==> config.mk <==
export PLATFORM = asap7
export DESIGN_NAME = sd_spi_port
export DESIGN_NICKNAME = d
export VERILOG_FILES = /design/src/rtl/sd_spi_pkg.sv /design/src/rtl/sd_spi_shifter.sv /design/src/rtl/sd_spi_port.sv
export SDC_FILE = /design/constraint.sdc
export NUM_CORES = 1
export LEC_CHECK = 0
export BUFFER_PORTS_ARGS = -buffer_cell BUFx2_ASAP7_75t_R
export CORE_UTILIZATION = 60
export CORNER = BC
export CTS_CLUSTER_DIAMETER = 30
export CTS_CLUSTER_SIZE = 12
export DETAILED_ROUTE_END_ITERATION = 10
export GPL_TIMING_DRIVEN = 0
export PLACE_DENSITY = 0.91
export SLEW_MARGIN = 20
export SYNTH_ARGS = -nofsm -noshare
export SYNTH_HDL_FRONTEND = slang
export SYNTH_HIERARCHICAL = 1
export SYNTH_MINIMUM_KEEP_SIZE = 0
export SYNTH_SLANG_ARGS = --single-unit
==> constraint.sdc <==
# times in ps, capacitances in fF
create_clock -name CLK -period 380 [get_ports CLK]
set_input_delay 76 -clock CLK [delete_from_list [all_inputs] [get_ports CLK]]
set_output_delay 76 -clock CLK [all_outputs]
set_load 10 [all_outputs]
==> src/rtl/sd_spi_pkg.sv <==
// Shared constants and shifter state encoding for the SD-card SPI port.
package sd_spi_pkg;

  localparam logic REG_DATA = 1'b0;
  localparam logic REG_STAT = 1'b1;

  localparam int STAT_BUSY = 0;
  localparam int STAT_CD   = 1;
  localparam int STAT_WP   = 2;
  localparam int STAT_OVR  = 3;
  localparam int STAT_SS   = 4;
  localparam int STAT_FAST = 5;

  typedef enum logic [2:0] {
    IDLE,
    START,
    LOW,
    HIGH,
    DONE
  } shift_state_e;

endpackage

==> src/rtl/sd_spi_shifter.sv <==
// SPI mode-0 byte shifter: MSB first, SCK half-period of div_i clocks,
// divider latched when a transfer starts.
module sd_spi_shifter
  import sd_spi_pkg::*;
#(
  parameter int DIV_W = 8
) (
  input  logic             clk_i,
  input  logic             rst_ni,
  input  logic             start_i,
  input  logic [7:0]       tx_i,
  input  logic [DIV_W-1:0] div_i,
  output logic             busy_o,
  output logic [7:0]       rx_o,
  output logic             rx_valid_o,
  output logic             sck_o,
  output logic             mosi_o,
  input  logic             miso_i
);

  shift_state_e     state_q, state_d;
  logic [DIV_W-1:0] cnt_q, cnt_d;
  logic [DIV_W-1:0] div_q, div_d;
  logic [2:0]       bit_q, bit_d;
  logic [7:0]       shift_q, shift_d;
  logic             sck_q, sck_d;
  logic             mosi_q, mosi_d;
  logic             half_done;

  assign half_done  = (cnt_q == div_q - DIV_W'(1));
  assign busy_o     = (state_q != IDLE);
  assign rx_o       = shift_q;
  assign rx_valid_o = (state_q == DONE);
  assign sck_o      = sck_q;
  assign mosi_o     = mosi_q;

  always_ff @(posedge clk_i or negedge rst_ni) begin
    if (!rst_ni) begin
      state_q <= IDLE;
      cnt_q   <= '0;
      div_q   <= '0;
      bit_q   <= '0;
      shift_q <= '0;
      sck_q   <= 1'b0;
      mosi_q  <= 1'b1;
    end else begin
      state_q <= state_d;
      cnt_q   <= cnt_d;
      div_q   <= div_d;
      bit_q   <= bit_d;
      shift_q <= shift_d;
      sck_q   <= sck_d;
      mosi_q  <= mosi_d;
    end
  end

  // The shift register doubles as TX source (bit 7 out) and RX sink (bit 0 in).
  always_comb begin
    state_d = state_q;
    cnt_d   = cnt_q;
    div_d   = div_q;
    bit_d   = bit_q;
    shift_d = shift_q;
    sck_d   = sck_q;
    mosi_d  = mosi_q;
    unique case (state_q)
      IDLE: begin
        sck_d  = 1'b0;
        mosi_d = 1'b1;
        if (start_i) begin
          shift_d = tx_i;
          div_d   = div_i;
          cnt_d   = '0;
          bit_d   = '0;
          state_d = START;
        end
      end
      START: begin
        mosi_d  = shift_q[7];
        cnt_d   = '0;
        state_d = LOW;
      end
      LOW: begin
        if (half_done) begin
          sck_d   = 1'b1;
          shift_d = {shift_q[6:0], miso_i};
          cnt_d   = '0;
          state_d = HIGH;
        end else begin
          cnt_d = cnt_q + DIV_W'(1);
        end
      end
      HIGH: begin
        if (half_done) begin
          sck_d = 1'b0;
          cnt_d = '0;
          bit_d = bit_q + 3'd1;
          if (bit_q == 3'd7) begin
            state_d = DONE;
          end else begin
            mosi_d  = shift_q[7];
            state_d = LOW;
          end
        end else begin
          cnt_d = cnt_q + DIV_W'(1);
        end
      end
      DONE: begin
        mosi_d  = 1'b1;
        state_d = IDLE;
      end
      default: state_d = IDLE;
    endcase
  end

endmodule

==> src/rtl/sd_spi_port.sv <==
// CPU-facing SD-card SPI port: strobe synchronizers, shadow latches, DATA and
// STATUS/CTRL registers. Optional macro SD_SPI_AUTOREAD_EN: DATA read starts a 0xFF transfer.
module sd_spi_port
  import sd_spi_pkg::*;
#(
  parameter int SLOW_DIV = 100,
  parameter int FAST_DIV = 2
) (
  input  logic       CLK,
  input  logic       RST_N,
  input  logic       CS,
  input  logic       RD_N,
  input  logic       WR_N,
  input  logic       A0,
  input  logic [7:0] D_IN,
  output logic [7:0] D_OUT,
  output logic       D_OE,
  output logic       SD_SCK,
  output logic       SD_MOSI,
  output logic       SD_CS_N,
  input  logic       SD_MISO,
  input  logic       SD_CD_N,
  input  logic       SD_WP
);

  localparam int DIV_MAX = (SLOW_DIV > FAST_DIV) ? SLOW_DIV : FAST_DIV;
  localparam int DIV_W   = $clog2(DIV_MAX) + 1;
  localparam logic [DIV_W-1:0] SLOW_L = DIV_W'(SLOW_DIV);
  localparam logic [DIV_W-1:0] FAST_L = DIV_W'(FAST_DIV);

  logic [2:0] wr_sync_q, rd_sync_q;
  logic       wr_pend_q, rd_pend_q;
  logic       wa0_q, ra0_q;
  logic [7:0] wd_q;
  logic       ss_q, ss_d;
  logic       fast_q, fast_d;
  logic       ovr_q, ovr_d;
  logic [7:0] rxdata_q, rxdata_d;
  logic       wr_commit, rd_commit;
  logic       start;
  logic [7:0] tx;
  logic       busy, rx_valid;
  logic [7:0] rx;
  logic [7:0] status;

  // Commit fires on the synchronized rising edge, only for cycles that hit us.
  assign wr_commit = wr_sync_q[1] & ~wr_sync_q[2] & wr_pend_q;
  assign rd_commit = rd_sync_q[1] & ~rd_sync_q[2] & rd_pend_q;

  always_ff @(posedge CLK or negedge RST_N) begin
    if (!RST_N) begin
      wr_sync_q <= '1;
      rd_sync_q <= '1;
      wr_pend_q <= 1'b0;
      rd_pend_q <= 1'b0;
      ss_q      <= 1'b0;
      fast_q    <= 1'b0;
      ovr_q     <= 1'b0;
      rxdata_q  <= 8'hFF;
    end else begin
      wr_sync_q <= {wr_sync_q[1:0], WR_N};
      rd_sync_q <= {rd_sync_q[1:0], RD_N};
      wr_pend_q <= (CS & ~WR_N) | (wr_pend_q & ~wr_commit);
      rd_pend_q <= (CS & ~RD_N) | (rd_pend_q & ~rd_commit);
      ss_q      <= ss_d;
      fast_q    <= fast_d;
      ovr_q     <= ovr_d;
      rxdata_q  <= rxdata_d;
    end
  end

  always_ff @(posedge CLK) begin
    if (CS && !WR_N) begin
      wa0_q <= A0;
      wd_q  <= D_IN;
    end
    if (CS && !RD_N) begin
      ra0_q <= A0;
    end
  end

  always_comb begin
    ss_d     = ss_q;
    fast_d   = fast_q;
    ovr_d    = ovr_q;
    rxdata_d = rx_valid ? rx : rxdata_q;
    start    = 1'b0;
    tx       = wd_q;
    if (wr_commit && wa0_q == REG_STAT) begin
      ss_d   = wd_q[0];
      fast_d = wd_q[1];
    end
    if (rd_commit && ra0_q == REG_STAT) begin
      ovr_d = 1'b0;
    end
    // Overrun set comes last so it wins over a same-cycle STATUS-read clear.
    if (wr_commit && wa0_q == REG_DATA) begin
      if (busy) ovr_d = 1'b1;
      else      start = 1'b1;
    end
`ifdef SD_SPI_AUTOREAD_EN
    else if (rd_commit && ra0_q == REG_DATA && !busy) begin
      start = 1'b1;
      tx    = 8'hFF;
    end
`endif
  end

  always_comb begin
    status            = '0;
    status[STAT_BUSY] = busy;
    status[STAT_CD]   = ~SD_CD_N;
    status[STAT_WP]   = SD_WP;
    status[STAT_OVR]  = ovr_q;
    status[STAT_SS]   = ss_q;
    status[STAT_FAST] = fast_q;
  end

  assign D_OE    = CS & ~RD_N;
  assign D_OUT   = A0 ? status : rxdata_q;
  assign SD_CS_N = ~ss_q;

  sd_spi_shifter #(
    .DIV_W(DIV_W)
  ) u_shifter (
    .clk_i     (CLK),
    .rst_ni    (RST_N),
    .start_i   (start),
    .tx_i      (tx),
    .div_i     (fast_q ? FAST_L : SLOW_L),
    .busy_o    (busy),
    .rx_o      (rx),
    .rx_valid_o(rx_valid),
    .sck_o     (SD_SCK),
    .mosi_o    (SD_MOSI),
    .miso_i    (SD_MISO)
  );

endmodule

==> summary.txt, run 1 <==
Clocking
  – Clock transition at the registers of the reported paths: 25 ps
  – CTS tree: built
  – Longest Clk Path Bufs: 2
  – Cts bufs inserted: 9
  – Cells resized by post-CTS repair: 0
  – Clk sinks: 61
  – Post-CTS Setup Bufs: 0
  – Hold bufs inserted after CTS: 0
  – Clk Latency, worst-skew pair: 46 ps
  – Htree depth: 3
  – Clk root buf: BUFx2

Worst setup path
  – Crit. End Element: flop
  – CP Data Required Time: 414 ps
  – Crit Path Category: reg2reg
  – Critical path launch point type: flop
  – Worst-path maximum fanout: 10
  – CP Data Arrival Time: ~380 ps

Cells and area
  – Nets: 451
  – Area Overhead vs Synth: 15.8%
  – Fraction of final layout cells sized beyond drive strength 1: roughly 30%
  – Post-route core utilization: between 70% and 80%
  – Commonest cells after routing, fill and taps aside: DFFASRHQNx1, TIEHIx1, INVx1
  – FILL cells: 392
  – Finished Layout Cells: 505
  – Number of diodes: 0

Yosys
  – Post-synth top area share: roughly two fifths
  – Yosys reg bits: 61
  – Syn Inst Count: 343
  – Mapped cell area: 49.0 µm²
  – Sequential fraction of the synthesis area: 45.4%
  – Ys Warns: 33
  – Area leader, netlist: DFFASRHQNx1
  – Post-synth ARST share: 83.6%
  – Count of different cell masters after synthesis: 42
  – Ranking of synthesized cells by area: DFFASRHQNx1, DFFHQNx1, AO21x1
  – Mean post-synth cell area: around 0.14 µm²
  – Top FF cell, synth: DFFASRHQNx1

Route
  – Vias per cell: about 6.6
  – Routed WL: 817 µm
  – Drt pass-1 iters: 4
  – DR iter-0 viols: 88
  – DRT antenna net count: 0
  – Routed len/inst: 1.62 µm
  – Routed vias: 3355
  – DRC violations left: 0

Global routing
  – First-pass GRT wire length: 1390 µm
  – Vias in the first global route: approximately 3100
  – Largest net degree at the start of global routing: between 50 and 60
  – Gr ovfl total: 0
  – Total GRT Usage: roughly 9%

Timing
  – Setup tns final: 0 ps
  – Final Skew: between 4 and 5 ps
  – Max Slew Vio Count: 0
  – Fin crit period: 343 ps
  – Final worst-path cycle share: 90.2%
  – Endpoints failing setup: 0
  – Final hold vios: 0
  – Worst-margin pin slew: 183 ps
  – Fmax: 2.92 GHz
  – Worst relative slew slack: 42.8%
  – RSZ-0062 raised after global routing: no

Floorplanning
  – Row count: 33
  – Die area: 122 µm²
  – Die Span Y: 11.0 µm
  – CORE AREA: 79.9 µm²
  – Initial Util: 61.4%
  – Die Wd: 11.0 µm
  – I/O pin count: 29

Placed design
  – Placed cell count: 489
  – GP Congestion: 0.573
  – Final HPWL DP: just over 600 µm
  – # port buffers: 28

Pwr
  – Power Total: 888 µW
  – Leak: just under 30 nW
  – Pwr Density: 15600 mW/mm²
  – Peak VDD IR: 4700 µV

Outcome
  – Status: complete, no violations

Worst hold path
  – Hold Crit Class: in2reg

Job
  – Max cap viols: 0
==> cell type report <==
class / instances / area [µm²] / share of cell area, %
clock inverter: 4 / 0.365 / 0.642
multi-input combinational: 213 / 22.9 / 40.3
sequential: 61 / 22.2 / 39.2
timing repair buffer: 28 / 2.04 / 3.60
tap: 66 / 1.92 / 3.39
clock buffer: 12 / 1.14 / 2.00
tie: 55 / 2.41 / 4.24
inverter: 53 / 2.43 / 4.29
buffer: 13 / 1.36 / 2.39
==> state kept, by name (all words and copies together) (netlist names) <==
register           flops
tx                     8
fast_q                 1
u_shifter/rx_o         8
u_shifter/sck_o        1
u_shifter/state_q      3
rd_pend_q              1
u_shifter/div_q        8
ovr_q                  1
u_shifter/cnt_q        8
rd_sync_q              3
u_shifter/bit_q        3
u_shifter/mosi_o       1
ss_q                   1
wr_pend_q              1
wr_sync_q              3
wa0_q                  1
rxdata_q               8
ra0_q                  1
==> report_power, final <==
part | internal [mW] | switching, mW | total, mW
clock network | 0.0717 | 0.0963 | 0.168
registers | 0.283 | 0.0623 | 0.346
logic | 0.183 | 0.191 | 0.375
==> Yosys cell counts (all sizes together), types with 6 or more instances <==
| master | number |
|---|---|
| AND4 | 6 |
| BUF | 13 |
| DFFASRHQN | 51 |
| OA211 | 13 |
| OA21 | 10 |
| OR3 | 7 |
| XNOR2 | 8 |
| OAI21 | 7 |
| AND3 | 27 |
| INV | 53 |
| DFFHQN | 10 |
| NAND2 | 22 |
| AND2 | 9 |
| AO21 | 41 |
| NOR2 | 19 |
| AOI21 | 12 |
==> through the flow <==
stage	hold WS (ps)	setup WS, ps	cell area, µm²
after floorplan	30.8	70.0	51.3
after global placement	30.9	47.4	55.3
after detailed placement	31.4	42.7	55.3
after CTS	25.9	40.8	56.8
after global routing	23.5	29.8	56.8
final	27.1	37.1	56.8
==> worst max-delay path, stage by stage, from the launching register on <==
cell,delay [ps]
DFFASRHQNx1,42
BUFx2,26
AND3x1,33
INVx1,18
INVx1,11
AND5x1,32
BUFx2,23
OAI21x1,18
OR4x1,41
OR5x1,41
XOR2x2,27
AND2x2,14
==> routing by layer <==
layer	global-route usage [%]	wire length, µm	vias up
M1	-	-	1284
M2	20.3	301	1816
M3	17.3	407	222
M4	1.91	79	33
M5	3.58	29	0
M6	0	0	0
M7	0	0	-
==> cell families after synthesis <==
family / count (synthesis) / synth area share (%)
AOI/OAI and AO/OA: 92 / 20.8
and+or+nand+nor: 109 / 21.9
other: 3 / 0.268
xor gates and xnor gates: 12 / 3.95
DFF: 61 / 45.4
buffers and inverters: 66 / 7.73
==> worst paths after layout <==
path | end | from | slack, ps | cells past startpoint
setup / recovery | u_shifter/cnt_q[7] | u_shifter/state_q[2] | 37 | 11
hold / removal | rd_sync_q[0] | RD_N | 27 | 1
setup reg to reg | u_shifter/cnt_q[7] | u_shifter/state_q[2] | 37 | 11
hold reg to reg | wr_sync_q[1] | wr_sync_q[0] | 30 | 1
max in group asynchronous | wr_sync_q[1] | RST_N | 246 | 1
min in group asynchronous | u_shifter/cnt_q[4] | RST_N | 63 | 1
Note: power is estimated with default switching activity, not from simulation.
==> inputs of run 2 (changes only) <==
MAX_ROUTING_LAYER = M5   (was not set)
==> run 2 against run 1 <==
Against the previous run: final cell count unchanged; wire length down 0.24%; via count up 0.75%; final area unchanged; largest power group unchanged; core utilization unchanged; highest routed layer unchanged; worst hold slack better by 0.13 ps; sequential power about the same; non-clock buffer count unchanged; largest cell class unchanged; sequential share of layout area unchanged; register-to-register slack about the same.
==> summary.txt, run 2 (synthesized netlist as in run 1, its figures left out) <==
Clocking
  – Cells resized by post-CTS repair: 0 (unchanged)
  – Longest Clk Path Bufs: 2 (unchanged)
  – Htree depth: 3 (unchanged)
  – Post-CTS Setup Bufs: 0 (unchanged)
  – Clk sinks: 61 (unchanged)
  – Cts bufs inserted: 9 (unchanged)
  – Clk root buf: BUFx2
  – Clk Latency, worst-skew pair: 46 ps (about the same)
  – CTS tree: built
  – Clock transition at the registers of the reported paths: 25 ps (about the same)
  – Hold bufs inserted after CTS: 0 (unchanged)

Route
  – Drt pass-1 iters: 3 (-1)
  – Routed wl M3: 405 µm (-0.49%)
  – DRT antenna net count: 0 (unchanged)
  – DR iter-0 viols: 107 (+22%)
  – DRC violations left: 0 (unchanged)
  – Routed len/inst: 1.61 µm (-0.24%)
  – WL M4: 72 µm (-8.9%)
  – Vias per cell: 6.69 (+0.75%)
  – Routed vias: 3380 (+0.75%)
  – Routed WL: 815 µm (-0.24%)
  – M2 wire length: 307 µm (+2.0%)

Timing
  – Final hold vios: 0 (unchanged)
  – Setup tns final: 0 ps (unchanged)
  – Fin crit period: 343 ps (-0.213 ps)
  – Final Skew: 4.09 ps (-0.0665 ps)
  – Endpoints failing setup: 0 (unchanged)
  – Max Slew Vio Count: 0 (unchanged)
  – Fmax: 2.92 GHz (about the same)
  – RSZ-0062 raised after global routing: no
  – Final worst-path cycle share: 90.2% (about the same)
  – Worst relative slew slack: 43.7% (+0.88 points)
  – Worst-margin pin slew: 180 ps (-2.82 ps)

Cells and area
  – Fraction of final layout cells sized beyond drive strength 1: 30.3% (unchanged)
  – Number of diodes: 0 (unchanged)
  – Finished Cell Area: 56.8 µm² (unchanged)
  – FILL cells: 392 (unchanged)
  – Nets: 451 (unchanged)
  – Area Overhead vs Synth: 15.8% (unchanged)
  – Post-route core utilization: 71.1% (unchanged)
  – Commonest cells after routing, fill and taps aside: DFFASRHQNx1, TIEHIx1, INVx1

Pwr
  – Peak VDD IR: 4710 µV (+0.12%)
  – Combinational Power Share: 42.2% (about the same)
  – Register share of total power: 38.9% (about the same)
  – P_sw: 350 µW (about the same)
  – Leak: 28.8 nW (unchanged)
  – Internal: 538 µW (about the same)
  – Pwr Density: 15600 mW/mm² (about the same)
  – Switching Fraction: 39.4% (about the same)
  – Part of the power in the clock network: 18.8% (about the same)

Global routing
  – Vias in the first global route: 3045 (-0.62%)
  – Gr ovfl total: 0 (unchanged)
  – Largest net degree at the start of global routing: 52 (unchanged)
  – First-pass GRT wire length: 1400 µm (+0.43%)
  – Total GRT Usage: 11.4% (+2.7 points)

Worst setup path
  – CP cell instances: BUFx2 > AND3x1 > INVx1 > INVx1 > AND5x1 > BUFx2 > OAI21x1 > OR4x1 > OR5x1 > XOR2x2 > AND2x2
  – CP peak stage delay: 42 ps (about the same)
  – CP Data Arrival Time: 377 ps (about the same)
  – Crit Path Category: reg2reg
  – CP Data Required Time: 414 ps (about the same)
  – Buf/Inv on CP: 4 (unchanged)
  – Critical path launch point type: flop
  – Crit. End Element: flop
  – CP top delay family: simple AND/OR/NAND/NOR gates
  – Worst-path maximum fanout: 10 (unchanged)
  – CP max-delay cell: DFFASRHQNx1

Floorplanning
  – I/O pin count: 29 (unchanged)
  – Die area: 122 µm² (unchanged)
  – Initial Util: 61.4% (unchanged)
  – Die Wd: 11.0 µm (unchanged)
  – Die Span Y: 11.0 µm (unchanged)
  – Row count: 33 (unchanged)
  – CORE AREA: 79.9 µm² (unchanged)

Placed design
  – # port buffers: 28 (unchanged)
  – GP Congestion: 0.609 (+6.2%)
  – Area after DPL: 55.3 µm² (unchanged)
  – Final HPWL DP: 614 µm (unchanged)

Outcome
  – Status: complete, no violations

Job
  – Max cap viols: 0 (unchanged)

Worst hold path
  – Hold Crit Class: in2reg
[run 2: worst paths after layout]
kind	start	cells after the start	slack, ps	end
setup / recovery	u_shifter/state_q[2]	11	37	u_shifter/cnt_q[7]
hold / removal	RD_N	1	27	rd_sync_q[0]
setup reg to reg	u_shifter/state_q[2]	11	37	u_shifter/cnt_q[7]
min in group asynchronous	RST_N	1	63	u_shifter/cnt_q[4]
hold reg to reg	wr_sync_q[0]	1	29	wr_sync_q[1]
max in group asynchronous	RST_N	1	247	wr_sync_q[1]
[run 2: metal layers]
| metal | share of wire [%] | global-route usage [%] |
|---|---|---|
| M2 | 38 | 20.5 |
| M4 | 8.8 | 1.87 |
| M3 | 50 | 17.3 |
| M5 | 3.6 | 3.52 |
| M6 | 0 | - |
| M7 | 0 | - |
[run 2: area by class of cell]
class | count | area [µm²] | share of cell area (%)
clock buffer | 12 | 1.14 | 2.00
inverter | 53 | 2.43 | 4.29
multi-input combinational | 213 | 22.9 | 40.3
clock inverter | 4 | 0.365 | 0.642
sequential | 61 | 22.2 | 39.2
tie | 55 | 2.41 | 4.24
buffer | 13 | 1.36 | 2.39
tap | 66 | 1.92 | 3.39
timing repair buffer | 28 | 2.04 | 3.60
[run 2: power groups by stage]
stage	Clock (mW)	Sequential, mW	Combinational, mW
after global routing	0.176	0.350	0.391
after global placement	0	0.352	0.365
after detailed placement	0	0.352	0.372
after CTS	0.168	0.345	0.373
after floorplan	0	0.349	0.326
final	0.167	0.346	0.375
[run 2: per-stage QoR]
stage                     power [mW]  cells  hold slack, ps  setup WS (ps)
after floorplan                0.675    395            30.8           70.0
after global placement         0.716    489            30.9           47.3
after detailed placement       0.724    489            31.4           42.7
after CTS                      0.886    505            25.9           40.8
after global routing           0.917    505            23.5           29.8
final                          0.888    505            27.2           37.4
